===== config.mk =====
export PLATFORM = ihp-sg13g2
export DESIGN_NAME = uart_rx_fifo
export DESIGN_NICKNAME = d
export VERILOG_FILES = /design/src/rtl/uart_pkg.sv /design/src/rtl/sat_counter.sv /design/src/rtl/uart_rx_fifo.sv
export SDC_FILE = /design/constraint.sdc
export NUM_CORES = 1
export LEC_CHECK = 0
export BUFFER_PORTS_ARGS = -buffer_cell sg13g2_buf_2
export CORE_MARGIN = 35
export CORE_UTILIZATION = 50
export CTS_CLUSTER_DIAMETER = 80
export CTS_CLUSTER_SIZE = 8
export DETAILED_ROUTE_END_ITERATION = 12
export MAX_ROUTING_LAYER = Metal4
export PLACE_DENSITY = 0.75
export RECOVER_POWER = 50
export SLEW_MARGIN = 15
export SYNTH_ARGS = -nofsm -noshare
export SYNTH_HDL_FRONTEND = slang
export SYNTH_HIERARCHICAL = 1
export SYNTH_SLANG_ARGS = --single-unit

===== constraint.sdc =====
create_clock -name aclk -period 1.6 [get_ports aclk]
set_input_delay 0.24 -clock aclk [delete_from_list [all_inputs] [get_ports aclk]]
set_output_delay 0.24 -clock aclk [all_outputs]
set_load 0.1 [all_outputs]

===== src/rtl/uart_pkg.sv =====
// Shared UART definitions: statistics width, parity modes,
// and FIFO pointer sizing used across the receive/transmit path.
package uart_pkg;

   localparam int STAT_CNT_WIDTH = 16;

   typedef enum logic [1:0] {
      PARITY_NONE = 2'd0,
      PARITY_ODD  = 2'd1,
      PARITY_EVEN = 2'd2
   } parity_e;

   // Extra MSB separates full from empty with equal indices
   function automatic int ptr_width(input int depth);
      return $clog2(depth) + 1;
   endfunction

endpackage


===== src/rtl/sat_counter.sv =====
// Saturating up-counter; a same-cycle clear beats an increment.
module sat_counter #(
   parameter int WIDTH = 16
) (
   input  logic             clk,
   input  logic             rst_n,
   input  logic             inc,
   input  logic             clr,
   output logic [WIDTH-1:0] cnt
);

   logic [WIDTH-1:0] cnt_q;
   logic [WIDTH-1:0] cnt_d;

   always_comb begin
      cnt_d = cnt_q;
      if (clr) begin
         cnt_d = '0;
      end else if (inc && (cnt_q != '1)) begin
         cnt_d = cnt_q + 1'b1;
      end
   end

   always_ff @(posedge clk or negedge rst_n) begin
      if (!rst_n) begin
         cnt_q <= '0;
      end else begin
         cnt_q <= cnt_d;
      end
   end

   assign cnt = cnt_q;

endmodule


===== src/rtl/uart_rx_fifo.sv =====
// UART receive FIFO with first-word fall-through AXI-Stream output.
// Define UART_RX_FIFO_STATS_EN to build the overflow/parity counters.
module uart_rx_fifo
   import uart_pkg::*;
#(
   parameter int DATA_WIDTH      = 8,
   parameter int DEPTH           = 16,
   parameter bit DROP_PARITY_ERR = 1'b1
) (
   input  logic                       aclk,
   input  logic                       aresetn,
   input  logic [DATA_WIDTH-1:0]      s_axis_tdata,
   input  logic                       s_axis_tvalid,
   input  logic                       s_axis_tuser,
   output logic                       s_axis_tready,
   output logic [DATA_WIDTH-1:0]      m_axis_tdata,
   output logic                       m_axis_tuser,
   output logic                       m_axis_tvalid,
   input  logic                       m_axis_tready,
   output logic [$clog2(DEPTH):0]     fill_level,
   output logic [STAT_CNT_WIDTH-1:0]  overflow_cnt,
   output logic [STAT_CNT_WIDTH-1:0]  parity_err_cnt,
   input  logic                       cnt_clr
);

   localparam int PW = ptr_width(DEPTH);
   localparam int AW = $clog2(DEPTH);

   logic [DATA_WIDTH:0] mem_q [DEPTH];
   logic [PW-1:0]       wr_ptr_q, wr_ptr_d;
   logic [PW-1:0]       rd_ptr_q, rd_ptr_d;
   logic                rdy_q;
   logic [DATA_WIDTH:0] head;
   logic                empty, full;
   logic                wr_req, rd_en, wr_en, ovf_inc;

   assign empty = (wr_ptr_q == rd_ptr_q);
   assign full  = (wr_ptr_q[PW-1] != rd_ptr_q[PW-1]) &&
                  (wr_ptr_q[AW-1:0] == rd_ptr_q[AW-1:0]);

   assign wr_req  = s_axis_tvalid &&
                    !(DROP_PARITY_ERR && s_axis_tuser);
   assign rd_en   = m_axis_tvalid && m_axis_tready;
   // A full FIFO only takes a word when the head leaves this cycle
   assign wr_en   = wr_req && (!full || rd_en);
   assign ovf_inc = wr_req && full && !rd_en;

   always_comb begin
      wr_ptr_d = wr_ptr_q;
      rd_ptr_d = rd_ptr_q;
      if (wr_en) wr_ptr_d = wr_ptr_q + 1'b1;
      if (rd_en) rd_ptr_d = rd_ptr_q + 1'b1;
   end

   always_ff @(posedge aclk or negedge aresetn) begin
      if (!aresetn) begin
         wr_ptr_q <= '0;
         rd_ptr_q <= '0;
         rdy_q    <= 1'b0;
      end else begin
         wr_ptr_q <= wr_ptr_d;
         rd_ptr_q <= rd_ptr_d;
         rdy_q    <= 1'b1;
      end
   end

   always_ff @(posedge aclk) begin
      if (wr_en) begin
         mem_q[wr_ptr_q[AW-1:0]] <= {s_axis_tuser, s_axis_tdata};
      end
   end

   assign head          = mem_q[rd_ptr_q[AW-1:0]];
   assign m_axis_tvalid = !empty;
   assign m_axis_tdata  = empty ? '0 : head[DATA_WIDTH-1:0];
   assign m_axis_tuser  = !empty && head[DATA_WIDTH];
   assign fill_level    = wr_ptr_q - rd_ptr_q;
   assign s_axis_tready = rdy_q;

`ifdef UART_RX_FIFO_STATS_EN
   logic par_inc;

   assign par_inc = s_axis_tvalid && s_axis_tuser;

   sat_counter #(.WIDTH(STAT_CNT_WIDTH)) u_ovf_cnt (
      .clk   (aclk),
      .rst_n (aresetn),
      .inc   (ovf_inc),
      .clr   (cnt_clr),
      .cnt   (overflow_cnt)
   );

   sat_counter #(.WIDTH(STAT_CNT_WIDTH)) u_par_cnt (
      .clk   (aclk),
      .rst_n (aresetn),
      .inc   (par_inc),
      .clr   (cnt_clr),
      .cnt   (parity_err_cnt)
   );
`else
   logic unused_stats;

   assign unused_stats   = cnt_clr ^ ovf_inc;
   assign overflow_cnt   = '0;
   assign parity_err_cnt = '0;
`endif

endmodule


==> results.ini, run 1 <==
[route]
wl_metal4_um=557
antenna_left=0
vias_per_cell=5.81
routed_wl_mm=25.4
wl_metal3_mm=10.8
first_pass_iters=4
vias=4631
drc=0
drt_iter0_markers=349
wl_metal2_mm=14.1
wl_per_cell_um=31.8

[final_layout]
syn2layout_area_growth_pct=29.9
final_nets=808
multiInputGateArea_um2=5090
drive_above_1_share=0.194
fin_cells=797
fin_area_um2=17500
n_fill_cell=1091
diodes=0
post-route-util=0.673
seqCellArea_um2=7600

[placement]
placed_area_um2=15500
io_buffers=28
hpwlAfterDp_mm=18.4
finalWeightedCongestion=0.654
pre_cts_slack_ps=4.07
dp.cells=727

[clock_tree]
hold_buffers=0
cts_tree=done
clock_sinks=155
h-tree-depth=5
clock_latency_ps=370
clk_pin_slew_ps=20
numCtsBuffers=49
ctsRootBufferMaster=buf_8
cts_buffer_depth=3

[sta]
maxSlewHeadroom=0.829
final.min_clock_period_ps=1710
drv_slew=0
finalCritPeriodShare=1.07
drv_fanout=1
finalSetupViolCount=27
skew_ps=9.18
rsz0062_at_grt=yes
fmax_mhz=584
final_hold_viol_count=0
worst_pin_slew_ps=430
tns_ps=-1320
worst_slack_ps=-114

[pwr]
power_leakage_nw=696
p_clk_frac=0.208
switching_power_mw=5.79
power_per_cell_area_nw_per_um2=1170
p_int_mw=14.8
p_comb_frac=0.401
peakVddDrop_mv=12.1
switching_share=0.282
p_seq_frac=0.391

[floorplanning]
core-area_um2=26100
rows=42
die_w_um=234
ioPinCount=62
start_util=0.518
fp.dieH_um=234
nWellTaps=0
die-area_um2=54900

[global_route]
track_usage=0.0847
antenna_found_initial=0
grt_pass1_vias=5077
grt-ovfl-total=0
grt_max_degree=17
grt_first_pass_wirelength_mm=38.5

[run_status]
violations=max-fanout violations, negative setup slack
status=finished with violations

[worst_setup_path]
worstPathArrival_ps=1470
slowest_delay_ps=220
crit_required_ps=1360
cp_max_fo=5
cp-end-kind=primary output
crit_path_top_delay_cell=a221oi_1
crit_chain=buf_8, nand2b_2, a221oi_1, nor3_2, nor2_2, xnor2_1, buf_16
critPathKind=reg2out
start_kind=flop

[synthesis]
ys_ff_latch=155
synth_common_cells=dfrbpq_1 (155), mux2_1 (128), buf_1 (57), mux4_1 (36)
yosysTopAreaCell=dfrbpq_1
yosys-top-cells-area=dfrbpq_1 (56%), mux2_1 (17%), mux4_1 (10%)
post-synth-top-count-cell=dfrbpq_1
synthDistinctLibCells=29
avgSynthCellArea_um2=25.3
syn_area_um2=13500
synth_cells=535
ys_seq_area_frac=0.562
synth.top_cell.area_share=0.562
synth_ff_type=dfrbpq_1
yosys_warnings=3

[worst_hold_path]
hold_class=in2reg

[flow_run]
max_cap_viol_count=0

## final timing paths
path / slack, ps / depth (start not counted) / from / endpoint
worst max-delay path: -110 / 7 / rd_ptr_q[1]$_DFFE_PN0P_ / fill_level[4]
worst min-delay path: 90 / 2 / s_axis_tdata[3] / mem_q[8][3]$_DFFE_PP_
worst max register to register: -40 / 10 / rd_ptr_q[0]$_DFFE_PN0P_ / mem_q[5][7]$_DFFE_PP_
worst min register to register: 280 / 1 / mem_q[10][8]$_DFFE_PP_ / mem_q[10][8]$_DFFE_PP_
max in group asynchronous: 1180 / 2 / aresetn / wr_ptr_q[0]$_DFFE_PN0P_
min in group asynchronous: 100 / 1 / aresetn / s_axis_tready$_DFF_PN0_
## cell families after synthesis
family	Yosys count	synth area share
AO/OA/AOI/OAI	35	0.0267
AND/OR/NAND/NOR	70	0.0490
other	2	0.00107
buffers and inverters	91	0.0684
multiplexers	164	0.273
flip-flops	155	0.562
XOR/XNOR	18	0.0193
## repair_timing
action	4_1_cts	5_1_grt
pin swaps	29	13
gates resized for setup	46	24
setup buffers	7	9
setup endpoints to repair	29	51
## area by class of cell
class                      count  area share
clock inverter                 5     0.00155
clock buffer                  49      0.0857
inverter                       9     0.00372
timing repair buffer         115       0.112
tie                          177      0.0732
sequential                   155       0.433
multi-input combinational    287       0.290
## critical path, delay by kind of cell (launching register included)
kind	cells	cell delay, ps
compound gates	1	220
xor+xnor	1	170
buf+inv	2	230
flops	1	200
simple gates	3	280
## power groups by stage
stage	Clock, mW	Sequential [mW]	Combinational (mW)
floorplan	0	7.80	4.90
global placement	0	7.95	7.60
detailed placement	0	8.04	7.66
CTS	4.30	8.03	8.12
global route	4.48	8.16	8.63
finish	4.27	8.04	8.24
## per-layer routing
layer / up-vias / part of all wire / track usage
Metal1: 2403 / - / -
Metal2: 2130 / 0.55 / 0.154
Metal3: 98 / 0.42 / 0.0972
Metal4: 0 / 0.022 / 0
Metal5: - / 0 / -
## stage by stage
stage / total power [mW] / hold slack, ps
after floorplan: 12.7 / 254
after global placement: 15.5 / 264
after detailed placement: 15.7 / 267
after CTS: 20.4 / 35.4
after global routing: 21.3 / 72.7
final: 20.5 / 93.8
## sequential cells by signal (all words and copies together) (netlist names)
signal         count
wr_ptr_q           5
rd_ptr_q           5
s_axis_tready      1
mem_q            144
## layout by cell type, fill, tap and decap left out, drive strengths merged, types with 2 or more instances in the layout
cell type  netlist  routed
nand2b           4       4
buf             82     164
nor2            15      15
nor2b           18      18
a22oi           18      18
tiehi            1     145
nand2            5       5
inv              9      14
a21oi           11      11
nor4             4       4
nor3            15      15
nand4            3       3
a221oi           2       2
mux4            36      36
nand3            3       3
tielo            1      32
dfrbpq         155     155
mux2           128     128
o21ai            4       4
xnor2           12      12
xor2             6       6
Power figures use the tool's default switching activity.
==> run 2: changes to the inputs <==
Settings changed: ABC_AREA from default to 1, CTS_CLUSTER_DIAMETER 80 to 120, PLACE_DENSITY 0.75 to 0.74.
==> run 2 against run 1 <==
  * The flow still finishes with violations (max-fanout violations, negative setup slack)
  * Clock power up 1%
  * Setup slack worse by 97 ps
  * First-iteration DRC count up 28%
  * Synthesized cell count up 73%
  * Design area up 6.8%
  * Clock-buffer cell count unchanged
  * Total power up 5.0%
  * Sequential cell count unchanged
  * Global-route usage up 1.6 points
  * Combinational power up 12%
  * Critical path type unchanged
  * Critical endpoint is now m_axis_tdata[2]
==> results.ini, run 2 <==
[run_status]
status=finished with violations
violations=max-fanout violations, negative setup slack

[sta]
fmax_mhz=552  ; -5.3%
maxSlewHeadroom=0.831  ; +0.00238
drv_slew=0  ; unchanged
rsz0062_at_grt=yes
drv_fanout=1  ; unchanged
tns_ps=-2590  ; -1270 ps
final_hold_viol_count=0  ; unchanged
skew_ps=15.3  ; +6.17 ps
final.min_clock_period_ps=1810  ; +96.6 ps
finalSetupViolCount=19  ; -30%
finalCritPeriodShare=1.13  ; +0.0604
worst_pin_slew_ps=424  ; -5.96 ps
hold_ws_ps=89.9  ; -3.90 ps
worst_slack_ps=-210  ; -96.6 ps

[placement]
placed_area_um2=16400  ; +5.9%
dp.cells=1144  ; +57%
io_buffers=28  ; unchanged
hpwlAfterDp_mm=24.3  ; +32%
pre_cts_slack_ps=19.4  ; +15.4 ps
finalWeightedCongestion=0.622  ; -4.9%

[worst_setup_path]
rr_worst_depth=11  ; +1
critPathCapture=m_axis_tdata[2]
cp_max_fo=8  ; +3
reg2reg_setup_slack_ps=-100  ; -60 ps
crit_required_ps=1360  ; about the same
critPathLaunch=rd_ptr_q[0]$_DFFE_PN0P_
start_kind=flop
r2r-start=rd_ptr_q[1]$_DFFE_PN0P_
worstPathArrival_ps=1570  ; +100 ps
worstReg2RegEnd=mem_q[11][7]$_DFFE_PP_
cp-end-kind=primary output
critPathKind=reg2out

[final_layout]
post-route-util=0.665  ; -0.00845
syn2layout_area_growth_pct=30.0
layout_commonest_cell=nand2_1
largest_reg_flops=144  ; unchanged
final_nets=1239  ; +53%
fin_cells=1228  ; +54%
mostFrequentLayoutCells=nand2_1 (216), dfrbpq_1 (153), tiehi (145)
diodes=0  ; unchanged
drive_above_1_share=0.153  ; -0.0414
fin_area_um2=18700  ; +6.8%

[route]
drc=0  ; unchanged
drt_iter0_markers=448  ; +28%
vias_per_cell=5.72  ; -1.6%
wl_per_cell_um=26.6  ; -16%
routed_wl_mm=32.7  ; +29%
first_pass_iters=4  ; unchanged
vias=7023  ; +52%
antenna_left=0  ; unchanged

[synthesis]
syn_area_um2=14400  ; +6.7%
synthDistinctLibCells=24  ; -17%
yosysTopAreaCell=dfrbpq_1
yosys-top-cells-area=dfrbpq_1 (53%), nand2_1 (11%), nand3_1 (8.1%)
ys_seq_area_frac=0.527  ; -0.0351
synth.top_cell.area_share=0.527  ; -0.0351
synth_cells=928  ; +73%
post-synth-top-count-cell=nand2_1
synth_common_cells=nand2_1 (216), dfrbpq_1 (155), nand3_1 (129), o21ai_1 (71), buf_1 (67)
avgSynthCellArea_um2=15.5  ; -39%
yosys_warnings=3  ; unchanged
synth_ff_type=dfrbpq_1
ys_ff_latch=155  ; unchanged

[floorplanning]
core-area_um2=28200  ; +8.1%
die-area_um2=57500  ; +4.7%
ioPinCount=62  ; unchanged
start_util=0.511  ; -0.00705
rows=44  ; +4.8%
die_w_um=240  ; +2.3%
nWellTaps=0  ; unchanged
fp.dieH_um=240  ; +2.3%

[clock_tree]
h-tree-depth=5  ; unchanged
clock_latency_ps=380  ; about the same
cts_tree=done
clock_sinks=155  ; unchanged
cts_buffer_depth=3  ; unchanged
clk_pin_slew_ps=30  ; about the same
hold_buffers=0  ; unchanged
numCtsBuffers=49  ; unchanged
ctsRootBufferMaster=buf_8

[global_route]
track_usage=0.101  ; +0.0164
grt_pass1_vias=6996  ; +38%
grt_first_pass_wirelength_mm=48.6  ; +26%
antenna_found_initial=0  ; unchanged
grt-ovfl-total=0  ; unchanged
grt_max_degree=17  ; unchanged

[pwr]
p_seq_frac=0.372  ; -0.019
peakVddDrop_mv=14.9  ; +23%
switching_power_mw=7.07  ; +22%
power_leakage_nw=732  ; +5.2%
p_int_mw=14.5  ; -1.7%
power_per_cell_area_nw_per_um2=1150  ; -1.6%
p_clk_frac=0.200  ; -0.008
switching_share=0.328  ; +0.0457
total_power_mw=21.6  ; +5.0%
p_comb_frac=0.427  ; +0.026

[flow_run]
max_cap_viol_count=0  ; unchanged

[worst_hold_path]
hold_class=in2reg

[run 2: area by class of cell]
| class | count | area (um^2) |
|---|---|---|
| Fill cell | 1346 | 9450 |
| Multi-Input combinational cell | 633 | 5700 |
| Tie cell | 177 | 1280 |
| Clock buffer | 49 | 1500 |
| Clock inverter | 5 | 27.2 |
| Timing Repair Buffer | 178 | 2430 |
| Inverter | 31 | 196 |
| Sequential cell | 155 | 7600 |
[run 2: how the worst min path moves through the flow]
stage / start / end / slack, ps / cells after the start
detailed placement: mem_q[1][8]$_DFFE_PP_ / mem_q[1][8]$_DFFE_PP_ / 270 / 2
CTS: aresetn / rd_ptr_q[0]$_DFFE_PN0P_ / 60 / 1
finish: s_axis_tdata[4] / mem_q[0][4]$_DFFE_PP_ / 90 / 3
global placement: mem_q[1][8]$_DFFE_PP_ / mem_q[1][8]$_DFFE_PP_ / 260 / 2
floorplan: mem_q[13][8]$_DFFE_PP_ / mem_q[13][8]$_DFFE_PP_ / 250 / 2
global route: s_axis_tdata[1] / mem_q[9][1]$_DFFE_PP_ / 80 / 3
[run 2: critical path, cell delays in order, from the launching register on]
cell and delay, ps:
dfrbpq_2 240, nor2_2 120, buf_8 120, buf_1 70, buf_2 80, and2_1 90
nor3_2 40, nor2_2 70, nor3_2 40, nor3_2 180, buf_16 140
[run 2: timing repair]
| action | CTS | global route |
|---|---|---|
| gates resized for setup | 49 | 54 |
| pin swaps | 36 | 43 |
| setup buffers | 8 | 22 |
| endpoints found under the hold margin | 0 | 0 |
| setup endpoints to repair | 13 | 64 |
[run 2: kinds of logic (layout without fill, tap and decap cells)]
kind of cell / Yosys count / in the layout / share of synthesized area
compound gates: 144 / 144 / 0.0939
flops: 155 / 155 / 0.527
other cells: 2 / 177 / 0.00101
simple gates: 475 / 475 / 0.271
buf+inv: 138 / 263 / 0.0927
xor+xnor: 14 / 14 / 0.0141
[run 2: power by group through the flow]
stage | registers (mW) | clock network [mW] | logic [mW]
5_1_grt | 8.14 | 4.53 | 9.84
4_1_cts | 8.02 | 4.35 | 8.69
3_5_place_dp | 8.04 | 0 | 8.27
6_report | 8.03 | 4.33 | 9.22
2_1_floorplan | 7.85 | 0 | 4.86
3_3_place_gp | 8.00 | 0 | 8.16
[run 2: layer usage]
metal | wire length [um] | share of wire | track usage | up-vias
Metal4 | 1600 | 0.049 | 0.00200 | 0
Metal1 | - | - | - | 3572
Metal2 | 17500 | 0.54 | 0.187 | 3210
Metal3 | 13600 | 0.42 | 0.112 | 241
Metal5 | 0 | 0 | - | -
